**src/rtl/core_mem_pkg.sv**
```systemverilog
// Shared types for the memory-access stage: bus sizes, stage
// registers and the stage FSM encoding.
package core_mem_pkg;

  typedef enum logic [2:0] {
    MEM_NONE,
    MEM_BYTE,
    MEM_HALF,
    MEM_WORD,
    MEM_DWORD
  } mem_type_t;

  typedef enum logic {
    IDLE,
    WAIT
  } mem_state_t;

  typedef struct packed {
    logic [63:0] out;
    logic [63:0] B_data;
    mem_type_t   mem_load_type;
    mem_type_t   mem_store_type;
    logic        signed_mem_out;
    logic [4:0]  W_regnum;
    logic        write_enable;
    logic [63:0] pc4;
    logic        linkpc;
    logic        overflow;
    logic        MFC0;
    logic        MTC0;
    logic [4:0]  cp0_rd;
    logic [2:0]  sel;
    logic        syscall;
    logic        break_;
  } EX_regs_t;

  typedef struct packed {
    logic [63:0] out;
    logic [4:0]  W_regnum;
    logic        write_enable;
    logic [63:0] pc4;
    logic        linkpc;
    logic        overflow;
    logic        MFC0;
    logic        MTC0;
    logic [4:0]  cp0_rd;
    logic [2:0]  sel;
    logic        syscall;
    logic        break_;
    logic        addr_err_load;
    logic        addr_err_store;
    logic        bus_err;
  } MEM_regs_t;

  function automatic logic [3:0] mem_size(mem_type_t t);
    logic [3:0] s;
    s = 4'd1;
    unique case (1'b1)
      t == MEM_HALF:  s = 4'd2;
      t == MEM_WORD:  s = 4'd4;
      t == MEM_DWORD: s = 4'd8;
      default:        s = 4'd1;
    endcase
    return s;
  endfunction

endpackage

```
**src/rtl/core_mem_lane_align.sv**
```systemverilog
// Byte-lane steering for the data bus: store enables/replication,
// load shift and extension, and natural-alignment check.
module mem_lane_align
  import core_mem_pkg::*;
(
  input  mem_type_t   load_type_i,
  input  mem_type_t   store_type_i,
  input  logic        signed_i,
  input  logic [2:0]  lane_i,
  input  logic [63:0] data_i,
  input  logic [63:0] rdata_i,
  output logic        is_load_o,
  output logic        is_store_o,
  output logic        misaligned_o,
  output logic [7:0]  be_o,
  output logic [63:0] wdata_o,
  output logic [63:0] load_o
);

  mem_type_t   typ;
  logic [3:0]  size;
  logic [2:0]  mask;
  logic [63:0] sh;

  // a store type wins if a malformed bundle carries both
  assign is_store_o = store_type_i != MEM_NONE;
  assign is_load_o  = !is_store_o && load_type_i != MEM_NONE;
  assign typ  = is_store_o ? store_type_i : load_type_i;
  assign size = mem_size(typ);
  assign mask = size[2:0] - 3'd1;
  assign misaligned_o = (lane_i & mask) != 3'd0;
  assign sh = rdata_i >> {lane_i, 3'b000};

  always_comb begin
    be_o    = 8'h00;
    wdata_o = '0;
    load_o  = '0;
    unique case (1'b1)
      typ == MEM_BYTE: begin
        be_o    = 8'h01 << lane_i;
        wdata_o = {8{data_i[7:0]}};
        load_o  = {{56{signed_i & sh[7]}}, sh[7:0]};
      end
      typ == MEM_HALF: begin
        be_o    = 8'h03 << lane_i;
        wdata_o = {4{data_i[15:0]}};
        load_o  = {{48{signed_i & sh[15]}}, sh[15:0]};
      end
      typ == MEM_WORD: begin
        be_o    = 8'h0F << lane_i;
        wdata_o = {2{data_i[31:0]}};
        load_o  = {{32{signed_i & sh[31]}}, sh[31:0]};
      end
      typ == MEM_DWORD: begin
        be_o    = 8'hFF;
        wdata_o = data_i;
        load_o  = sh;
      end
      default: ;
    endcase
  end

endmodule

```
**src/rtl/core_mem.sv**
```systemverilog
// Memory-access stage: req/ack data bus master with stall,
// flush-while-waiting and a bus-timeout watchdog.
module core_mem
  import core_mem_pkg::*;
#(
  parameter int TIMEOUT_CYCLES = 255
) (
  input  logic        clock,
  input  logic        reset,
  input  EX_regs_t    EX_regs,
  input  logic        flush,
  output logic        dmem_req,
  output logic        dmem_we,
  output logic [63:0] dmem_addr,
  output logic [7:0]  dmem_be,
  output logic [63:0] dmem_wdata,
  input  logic        dmem_ack,
  input  logic [63:0] dmem_rdata,
  output logic        mem_stall,
  output MEM_regs_t   MEM_regs,
  output logic [63:0] MEM_data
);

  localparam int CW = $clog2(TIMEOUT_CYCLES + 1);
  localparam logic [CW-1:0] CNT_LAST = CW'(TIMEOUT_CYCLES - 1);

  mem_state_t  state_q, state_d;
  logic [CW-1:0] cnt_q, cnt_d;
  logic        fp_q, fp_d;
  MEM_regs_t   regs_q, regs_d;

  logic        is_load, is_store, misal;
  logic [7:0]  st_be;
  logic [63:0] st_wdata, ld_res;
  logic        aligned_op, timeout;
  MEM_regs_t   pass, done_r;

  mem_lane_align u_align (
    .load_type_i  (EX_regs.mem_load_type),
    .store_type_i (EX_regs.mem_store_type),
    .signed_i     (EX_regs.signed_mem_out),
    .lane_i       (EX_regs.out[2:0]),
    .data_i       (EX_regs.B_data),
    .rdata_i      (dmem_rdata),
    .is_load_o    (is_load),
    .is_store_o   (is_store),
    .misaligned_o (misal),
    .be_o         (st_be),
    .wdata_o      (st_wdata),
    .load_o       (ld_res)
  );

  assign aligned_op = (is_load || is_store) && !misal;
  assign timeout = state_q == WAIT && cnt_q == CNT_LAST;

  // the watchdog cycle drops req so upstream advances past the op
  always_comb begin
    dmem_req = 1'b0;
    if (!reset) begin
      unique case (state_q)
        IDLE:    dmem_req = aligned_op && !flush;
        WAIT:    dmem_req = !timeout;
        default: dmem_req = 1'b0;
      endcase
    end
  end

  assign dmem_we    = dmem_req && is_store;
  assign dmem_be    = dmem_req ? (is_store ? st_be : 8'hFF) : 8'h00;
  assign dmem_wdata = st_wdata;
  assign dmem_addr  = {EX_regs.out[63:3], 3'b000};
  assign mem_stall  = dmem_req && !dmem_ack;

  always_comb begin
    pass = '0;
    pass.out          = EX_regs.out;
    pass.W_regnum     = EX_regs.W_regnum;
    pass.write_enable = EX_regs.write_enable;
    pass.pc4          = EX_regs.pc4;
    pass.linkpc       = EX_regs.linkpc;
    pass.overflow     = EX_regs.overflow;
    pass.MFC0         = EX_regs.MFC0;
    pass.MTC0         = EX_regs.MTC0;
    pass.cp0_rd       = EX_regs.cp0_rd;
    pass.sel          = EX_regs.sel;
    pass.syscall      = EX_regs.syscall;
    pass.break_       = EX_regs.break_;
    done_r = pass;
    if (is_store) done_r.write_enable = 1'b0;
    else          done_r.out = ld_res;
  end

  always_comb begin
    state_d = state_q;
    cnt_d   = cnt_q;
    fp_d    = fp_q;
    regs_d  = regs_q;
    unique case (state_q)
      IDLE: begin
        fp_d = 1'b0;
        if (flush) begin
          regs_d = '0;
        end else if ((is_load || is_store) && misal) begin
          regs_d = pass;
          regs_d.write_enable   = 1'b0;
          regs_d.addr_err_load  = is_load;
          regs_d.addr_err_store = is_store;
        end else if (aligned_op) begin
          if (dmem_ack) begin
            regs_d = done_r;
          end else begin
            state_d = WAIT;
            cnt_d   = '0;
          end
        end else begin
          regs_d = pass;
        end
      end
      WAIT: begin
        fp_d  = fp_q | flush;
        cnt_d = cnt_q + 1'b1;
        if (timeout) begin
          state_d = IDLE;
          fp_d    = 1'b0;
          regs_d  = pass;
          regs_d.write_enable = 1'b0;
          regs_d.bus_err      = 1'b1;
          if (fp_q || flush) regs_d = '0;
        end else if (dmem_ack) begin
          state_d = IDLE;
          fp_d    = 1'b0;
          regs_d  = (fp_q || flush) ? '0 : done_r;
        end
      end
      default: state_d = IDLE;
    endcase
  end

  always_ff @(posedge clock or posedge reset) begin
    if (reset) begin
      state_q <= IDLE;
      cnt_q   <= '0;
      fp_q    <= 1'b0;
      regs_q  <= '0;
    end else begin
      state_q <= state_d;
      cnt_q   <= cnt_d;
      fp_q    <= fp_d;
      regs_q  <= regs_d;
    end
  end

  assign MEM_regs = regs_q;
  assign MEM_data = regs_q.out;

endmodule
```
**config.mk**
```make
export PLATFORM = asap7
export DESIGN_NAME = core_mem
export DESIGN_NICKNAME = d
export VERILOG_FILES = /design/src/rtl/core_mem_pkg.sv /design/src/rtl/core_mem_lane_align.sv /design/src/rtl/core_mem.sv
export SDC_FILE = /design/constraint.sdc
export NUM_CORES = 1
export LEC_CHECK = 0
export BUFFER_PORTS_ARGS = -buffer_cell BUFx3_ASAP7_75t_R
export CAP_MARGIN = 20
export CORE_ASPECT_RATIO = 1.1
export CORE_MARGIN = 1.2
export CORE_UTILIZATION = 51
export CORNER = TC
export DETAILED_ROUTE_END_ITERATION = 6
export HOLD_SLACK_MARGIN = 8.0
export PLACE_DENSITY = 0.84
export RECOVER_POWER = 50
export SETUP_SLACK_MARGIN = 5.0
export SYNTH_ARGS = -nofsm -noshare
export SYNTH_HDL_FRONTEND = slang
export SYNTH_SLANG_ARGS = --single-unit
```
**constraint.sdc**
```tcl
# times in ps, capacitances in fF
create_clock -name clock -period 790 [get_ports clock]
set_input_delay 39.5 -clock clock [delete_from_list [all_inputs] [get_ports clock]]
set_output_delay 39.5 -clock clock [all_outputs]
set_load 2 [all_outputs]
```
==> metrics.txt, run 1 <==
max-capacitance violation count=1; fraction of layout cells with a size suffix above 1=0.523; netlist area before placement=197 sq um; Sinks on Clock Net=about 160; post-layout minimum cycle time=526 ps; sort of element at the end of the critical path=register; die outline width=between 20 and 25 microns; Total Negative Setup Slacks=0 ps; crit share post-route=0.666; cell type with the largest total area after synthesis=DFFASRHQNx1_ASAP7_75t_R; worst slew slack as a fraction of its limit=-1.61; Distinct cells, synth=39; synth warn=1; slew at the pin closest to its max-slew limit=835 ps; Area contributors post-synth=DFFASRHQNx1_ASAP7_75t_R (31%), AO21x1_ASAP7_75t_R (12%), BUFx2_ASAP7_75t_R (9.7%); overall routed net length=7480 microns; worst hold margin=around 13 ps; Pleak=around 210 nW; unrepaired setup endpoints after global routing=false; leading cell types in the layout, fill and taps excluded=BUFx3_ASAP7_75t_R (468), BUFx2_ASAP7_75t_R (431), AO21x1_ASAP7_75t_R (261), INVx1_ASAP7_75t_R (167); Placeable Area=between 300 and 400 sq um; count of final setup violators=0; total number of nets in the final design=about 2700; critical path class=in -> reg; number of ports placed on the die boundary=between 600 and 700; Max Clock Freq=between 1500 and 2000 MHz; number of antenna cells inserted=0; slowest CP cell=NOR2x1_ASAP7_75t_R; residual antenna-violating net count after detailed routing=0; H-tree level count=4; clock skew=between 6 and 7 ps; number of DRC markers in iteration 0=764; clock buffer count from CTS=17; Pwr Total=0.912 mW; largest net degree at the start of global routing=161; TritonCTS clock tree=built; register area share after synthesis=0.310; initial core utilization=0.521; Die Ht=approximately 23 microns; later-pin clock latency in the skew report=just under 90 ps; number of standard cells after synthesis=about 1600; commonest non-fill, non-tap cell in the layout=BUFx3_ASAP7_75t_R; kind of start point of the critical path=input port; Arr. time, crit path=about 600 ps; worst-path fanout max=~100; Clock Pin Slew Worst Setup and Hold Paths=between 15 and 20 ps; vias per std cell=around 8.0; buffers and inverters on the worst path=4; total die area=about 500 sq um; first-pass iteration count of the detailed router=4; number of global-route vias before repair=18700; synthesized area per cell=between 0.1 and 0.15 sq um; Area Growth Syn to Fin=35.8%; Slew Limit Fails=161; predominant post-synthesis flop cell=DFFASRHQNx1_ASAP7_75t_R; Power Dens Cells=approximately 3400 mW/mm^2; number of register bits inferred by synthesis=around 160; top cell type's share of synthesized area=0.310; number of I/O port buffers=around 640; Largest stage delay, worst path=95 ps; Clock Path Buffers=2; average wire per standard cell=roughly 2.9 microns; wire length of the first global-routing pass=10900 microns; type of the worst min-delay path=in -> reg; proportion of register bits with asynchronous set or reset after synthesis=1.00; crit-path leading delay family=buffers and inverters; global-route usage over all layers=0.176; placed wire-length estimate after detailed placement=5370 microns; cell at the root of the clock tree=BUFx4_ASAP7_75t_R; slack of the worst reg-to-reg path=slightly below 300 ps; worst ir drop on vdd=~0.0016 V; cells along the critical path=BUFx3, NOR2x1, OAI21x1, AOI211x1, BUFx3, OAI21x1, INVx5, BUFx10, AO21x1; DR vias=~21000; weighted congestion reported at the end of routability-driven placement=between 0.6 and 0.7; Hold Vio Cnt, Final=0; violated checks=max-capacitance violations, max-slew violations; global-route congestion overflow total=0; remaining design rule violation count=0; outcome=finished with violations; WP data required=approximately 860 ps; Std-Cell Rows=between 70 and 80; cts repair resizes=0
## Yosys cell counts (6+ instances only)
cell type,count
AO21x1_ASAP7_75t_R,261
OA22x2_ASAP7_75t_R,52
OA31x2_ASAP7_75t_R,17
OAI21x1_ASAP7_75t_R,10
AND2x2_ASAP7_75t_R,108
AO22x1_ASAP7_75t_R,25
OAI22x1_ASAP7_75t_R,6
OA21x2_ASAP7_75t_R,69
DFFASRHQNx1_ASAP7_75t_R,161
OR3x1_ASAP7_75t_R,23
AO222x2_ASAP7_75t_R,15
AND4x1_ASAP7_75t_R,7
AO211x2_ASAP7_75t_R,9
INVx1_ASAP7_75t_R,168
AO32x1_ASAP7_75t_R,48
BUFx3_ASAP7_75t_R,12
AND3x1_ASAP7_75t_R,128
AOI211x1_ASAP7_75t_R,7
NOR2x1_ASAP7_75t_R,24
OR4x1_ASAP7_75t_R,38
AO221x1_ASAP7_75t_R,38
NAND2x1_ASAP7_75t_R,43
AOI21x1_ASAP7_75t_R,12
BUFx2_ASAP7_75t_R,261
OA211x2_ASAP7_75t_R,47
OR2x2_ASAP7_75t_R,15
## path summary, 6_finish.rpt
kind,startpoint,to,cells past startpoint
setup / recovery,EX_regs[155],MEM_regs[19]$_DFFE_PP0P_,9
hold / removal,EX_regs[207],MEM_data[52]$_DFFE_PP0P_,4
setup reg to reg,cnt_q[6]$_DFFE_PP0P_,MEM_data[4]$_DFFE_PP0P_,7
hold reg to reg,MEM_regs[2]$_DFFE_PP0P_,MEM_regs[2]$_DFFE_PP0P_,1
max in group asynchronous,reset,MEM_regs[10]$_DFFE_PP0P_,6
min in group asynchronous,reset,MEM_regs[40]$_DFFE_PP0P_,6
## report_power, final
part           internal (mW)  leakage [nW]  total, mW  switching [mW]
combinational          0.216           177      0.438           0.222
sequential             0.233          26.6      0.250          0.0172
clock                  0.104          7.58      0.224           0.120
total                  0.553           211      0.912           0.359
## logic make-up after synthesis
logic type             after synthesis  synth area share
other                                2          0.000445
buffers and inverters              449             0.144
flip-flops                         161             0.310
AO/OA/AOI/OAI                      622             0.365
XOR/XNOR                             4           0.00326
AND/OR/NAND/NOR                    389             0.177
## worst min-delay path: stages
cell,delay (ps)
BUFx2_ASAP7_75t_R,15
BUFx3_ASAP7_75t_R,17
AO21x1_ASAP7_75t_R,20
OA22x2_ASAP7_75t_R,24
## timing repair
item | 4_1_cts | 5_1_grt
hold buffers | 245 | 9
setup buffers | 0 | 0
hold endpoints to repair | 220 | 9
## stage by stage
stage / util / std cells / setup slack [ps] / instance area [sq um]
floorplan: - / 1789 / 66.5 / 204
global placement: 0.647 / 2307 / 213 / 244
detailed placement: 0.647 / 2307 / 205 / 244
CTS: 0.713 / 2584 / 293 / 269
global route: 0.708 / 2593 / 258 / 267
finish: 0.708 / 2593 / 264 / 267
## per-layer routing
metal / vias up / part of all wire / GRT usage / routed length [microns]
M7: - / 0 / 0 / 0
M4: 366 / 0.19 / 0.0986 / 1440
M2: 10700 / 0.29 / 0.363 / 2180
M1: 7146 / - / - / -
M3: 2609 / 0.47 / 0.348 / 3500
M5: 6 / 0.048 / 0.0556 / 356
M6: 0 / 0.00013 / 0 / 1
## flip-flops by register name (all words and copies together) (netlist names)
name / flops
fp_q: 1
MEM_data: 64
state_q: 1
MEM_regs: 87
cnt_q: 8
## cell type report
class / count / area [sq um]
Clock buffer: 17 / 3.37
Clock inverter: 15 / 3.63
Fill cell: 1923 / 110
Inverter: 170 / 7.52
Multi-Input combinational cell: 1015 / 107
Sequential cell: 161 / 61.0
Tap cell: 150 / 4.37
Tie cell: 164 / 7.17
Timing Repair Buffer: 901 / 72.7
Power figures use the tool's default switching activity.
==> run 2, diff against run 1 <==
Settings changed: CORE_UTILIZATION 51 to 46, PLACE_DENSITY 0.84 to 0.8.
Clock period 790 ps to 430 ps, I/O delays scaled along.
==> run 2 against run 1 <==
The run still ends with max-capacitance violations, max-slew violations unresolved. Sequential share of layout area down 1.2 points. Global-route usage decreased by 0.25 points. Clock-buffer cell count increased by 1. Core utilization down 3.6 points. Clock skew grew 2.3 ps. Die area is 9.7% higher. Total power is 100% higher. Via count is 5.6% higher. Sequential cell count unchanged. Wire length is 8.2% higher. Critical endpoint is now dmem_be[6]. Highest routed layer is now M7.
==> metrics.txt, run 2 (synthesis results as in run 1) <==
weighted congestion reported at the end of routability-driven placement=0.706 (+9.3%); number of antenna cells inserted=0 (unchanged); global-route congestion overflow total=0 (unchanged); largest net degree at the start of global routing=134 (-17%); Slew Limit Fails=134 (-17%); wire length of the first global-routing pass=11700 microns (+7.4%); slew at the pin closest to its max-slew limit=626 ps (-209 ps); cells along the critical path=OR3x1, OR5x1, OA21x2, OA21x2, AND2x2, BUFx3; number of ports placed on the die boundary=641 (unchanged); Std-Cell Rows=79 (+5.3%); crit share post-route=0.941; type of the worst min-delay path=in -> reg; Power Dens Cells=6530 mW/mm^2 (+91%); overall routed net length=8100 microns (+8.2%); initial core utilization=0.469 (-0.0522); worst slew slack as a fraction of its limit=-0.957 (+0.652); total internal power=1.15 mW (+110%); Largest stage delay, worst path=75 ps (-20 ps); global-route usage over all layers=0.174 (-0.00247); DR vias=22000 (+5.6%); Sinks on Clock Net=161 (unchanged); residual antenna-violating net count after detailed routing=0 (unchanged); minimum setup slack in the final design=25.2 ps (-239 ps); number of global-route vias before repair=19900 (+6.4%); first-pass iteration count of the detailed router=4 (unchanged); slowest CP cell=DFFASRHQNx1_ASAP7_75t_R; remaining design rule violation count=0 (unchanged); final core occ=0.672 (-0.0359); clock skew=8.61 ps (+2.26 ps); Clock Pin Slew Worst Setup and Hold Paths=16 ps (-2 ps); placed wire-length estimate after detailed placement=5730 microns (+6.8%); crit-path leading delay family=simple AND/OR/NAND/NOR gates; fill cell count=2056 (+6.9%); count of final setup violators=0 (unchanged); clock buffer count from CTS=17 (unchanged); Clock Path Buffers=2 (unchanged); Area Growth Syn to Fin=43.3%; clock share of power=0.286 (+0.040); commonest non-fill, non-tap cell in the layout=BUFx2_ASAP7_75t_R; average wire per standard cell=2.93 microns (+1.5%); buffers and inverters on the worst path=1 (-3); Switching Power=0.689 mW (+92%); die outline width=22.1 microns (+4.7%); leading cell types in the layout, fill and taps excluded=BUFx2_ASAP7_75t_R (555), BUFx3_ASAP7_75t_R (498), AO21x1_ASAP7_75t_R (261), INVx1_ASAP7_75t_R (167); kind of start point of the critical path=register; post-layout minimum cycle time=roughly 400 ps; max-capacitance violation count=1 (unchanged); number of I/O port buffers=637 (unchanged); worst-path fanout max=11 (-89%); Placeable Area=419 sq um (+11%); later-pin clock latency in the skew report=81 ps (-7 ps); number of DRC markers in iteration 0=717 (-6.2%); H-tree level count=4 (unchanged); setup slack after placement=9.98 ps (-195 ps); violated checks=max-capacitance violations, max-slew violations; Die Ht=24.1 microns (+4.7%); number of flip-flops in the largest register=87 (unchanged); Arr. time, crit path=383 ps (-217 ps); unrepaired setup endpoints after global routing=false; Pwr Total=1.84 mW (+100%); sort of element at the end of the critical path=output port; net switching share of the total power=0.375 (-0.0189); outcome=finished with violations; critical path class=reg -> out; cell at the root of the clock tree=BUFx8_ASAP7_75t_R; TritonCTS clock tree=built; # placed instances=2352 (+2.0%); fraction of layout cells with a size suffix above 1=0.553 (+0.0300); Most common cell on crit path=OA21x2_ASAP7_75t_R; total die area=533 sq um (+9.7%); worst ir drop on vdd=0.00272 V (+69%); number of cells in the finished layout apart from fillers=2765 (+6.6%); cts repair resizes=0 (unchanged); Flop pwr share=0.250 (-0.024); total number of nets in the final design=2881 (+6.0%); WP data required=409 ps (-456 ps); proportion of power drawn by combinational gates=0.464 (-0.016); Total Negative Setup Slacks=0 ps (unchanged); vias per std cell=7.97 (-0.94%); Pleak=231 nW (+9.3%); Hold Vio Cnt, Final=0 (unchanged); Max Clock Freq=2470 MHz
-- run 2: cell types whose count changed in the layout (fill, tap and decap cells not counted), moves of 9 or more --
| cell | change |
|---|---|
| BUFx10_ASAP7_75t_R | -17 |
| BUFx16f_ASAP7_75t_R | +16 |
| BUFx2_ASAP7_75t_R | +124 |
| BUFx3_ASAP7_75t_R | +30 |
| BUFx6f_ASAP7_75t_R | +9 |
-- run 2: routing by layer --
layer | global-route usage | wire length, microns
M7 | 0.00386 | 14
M5 | 0.0658 | 471
M2 | 0.357 | 2290
M3 | 0.341 | 3750
M4 | 0.0892 | 1570
M6 | 0.000233 | 3
-- run 2: power groups by stage --
stage / registers (mW) / logic [mW] / clock network, mW
6_report: 0.460 / 0.853 / 0.526
4_1_cts: 0.458 / 0.857 / 0.526
3_5_place_dp: 0.465 / 0.785 / 0
3_3_place_gp: 0.464 / 0.779 / 0
5_1_grt: 0.463 / 0.879 / 0.543
2_1_floorplan: 0.462 / 0.509 / 0
-- run 2: final timing paths --
kind	from	endpoint	slack, ps	depth (start not counted)
max	cnt_q[6]$_DFFE_PP0P_	dmem_be[6]	25	6
min	EX_regs[176]	MEM_data[21]$_DFFE_PP0P_	12	4
max reg2reg	cnt_q[6]$_DFFE_PP0P_	MEM_data[50]$_DFFE_PP0P_	25	8
min reg2reg	MEM_regs[2]$_DFFE_PP0P_	MEM_regs[2]$_DFFE_PP0P_	58	1
max in group asynchronous	reset	MEM_data[33]$_DFFE_PP0P_	148	5
min in group asynchronous	reset	MEM_regs[76]$_DFFE_PP0P_	36	5
-- run 2: layout make-up --
| cell class | count | area [sq um] | area share |
|---|---|---|---|
| clock buffer | 18 | 5.48 | 0.0195 |
| clock inverter | 14 | 2.71 | 0.00963 |
| tie | 164 | 7.17 | 0.0255 |
| sequential | 161 | 61.0 | 0.217 |
| multi-input combinational | 1015 | 107 | 0.381 |
| timing repair buffer | 1064 | 85.9 | 0.305 |
| inverter | 170 | 7.52 | 0.0267 |
| timing repair inverter | 1 | 0.0583 | 0.000207 |
| tap | 158 | 4.61 | 0.0164 |
-- run 2: worst min-delay path, stage by stage --
cell and delay, ps:
BUFx2_ASAP7_75t_R 15, BUFx3_ASAP7_75t_R 20, AO221x1_ASAP7_75t_R 26, AO22x1_ASAP7_75t_R 21
-- run 2: what timing repair did --
item                                    in CTS  in global routing
endpoints found under the setup margin       0                 67
hold endpoints to repair                   181                  6
hold buffers                               373                  5
setup buffers                                0                  2
-- run 2: through the flow --
stage / cell area, sq um / hold WS [ps]
floorplan: 204 / 37.9
global placement: 248 / 38.1
detailed placement: 248 / 38.1
CTS: 284 / 8.01
global route: 282 / 8.38
finish: 282 / 11.7
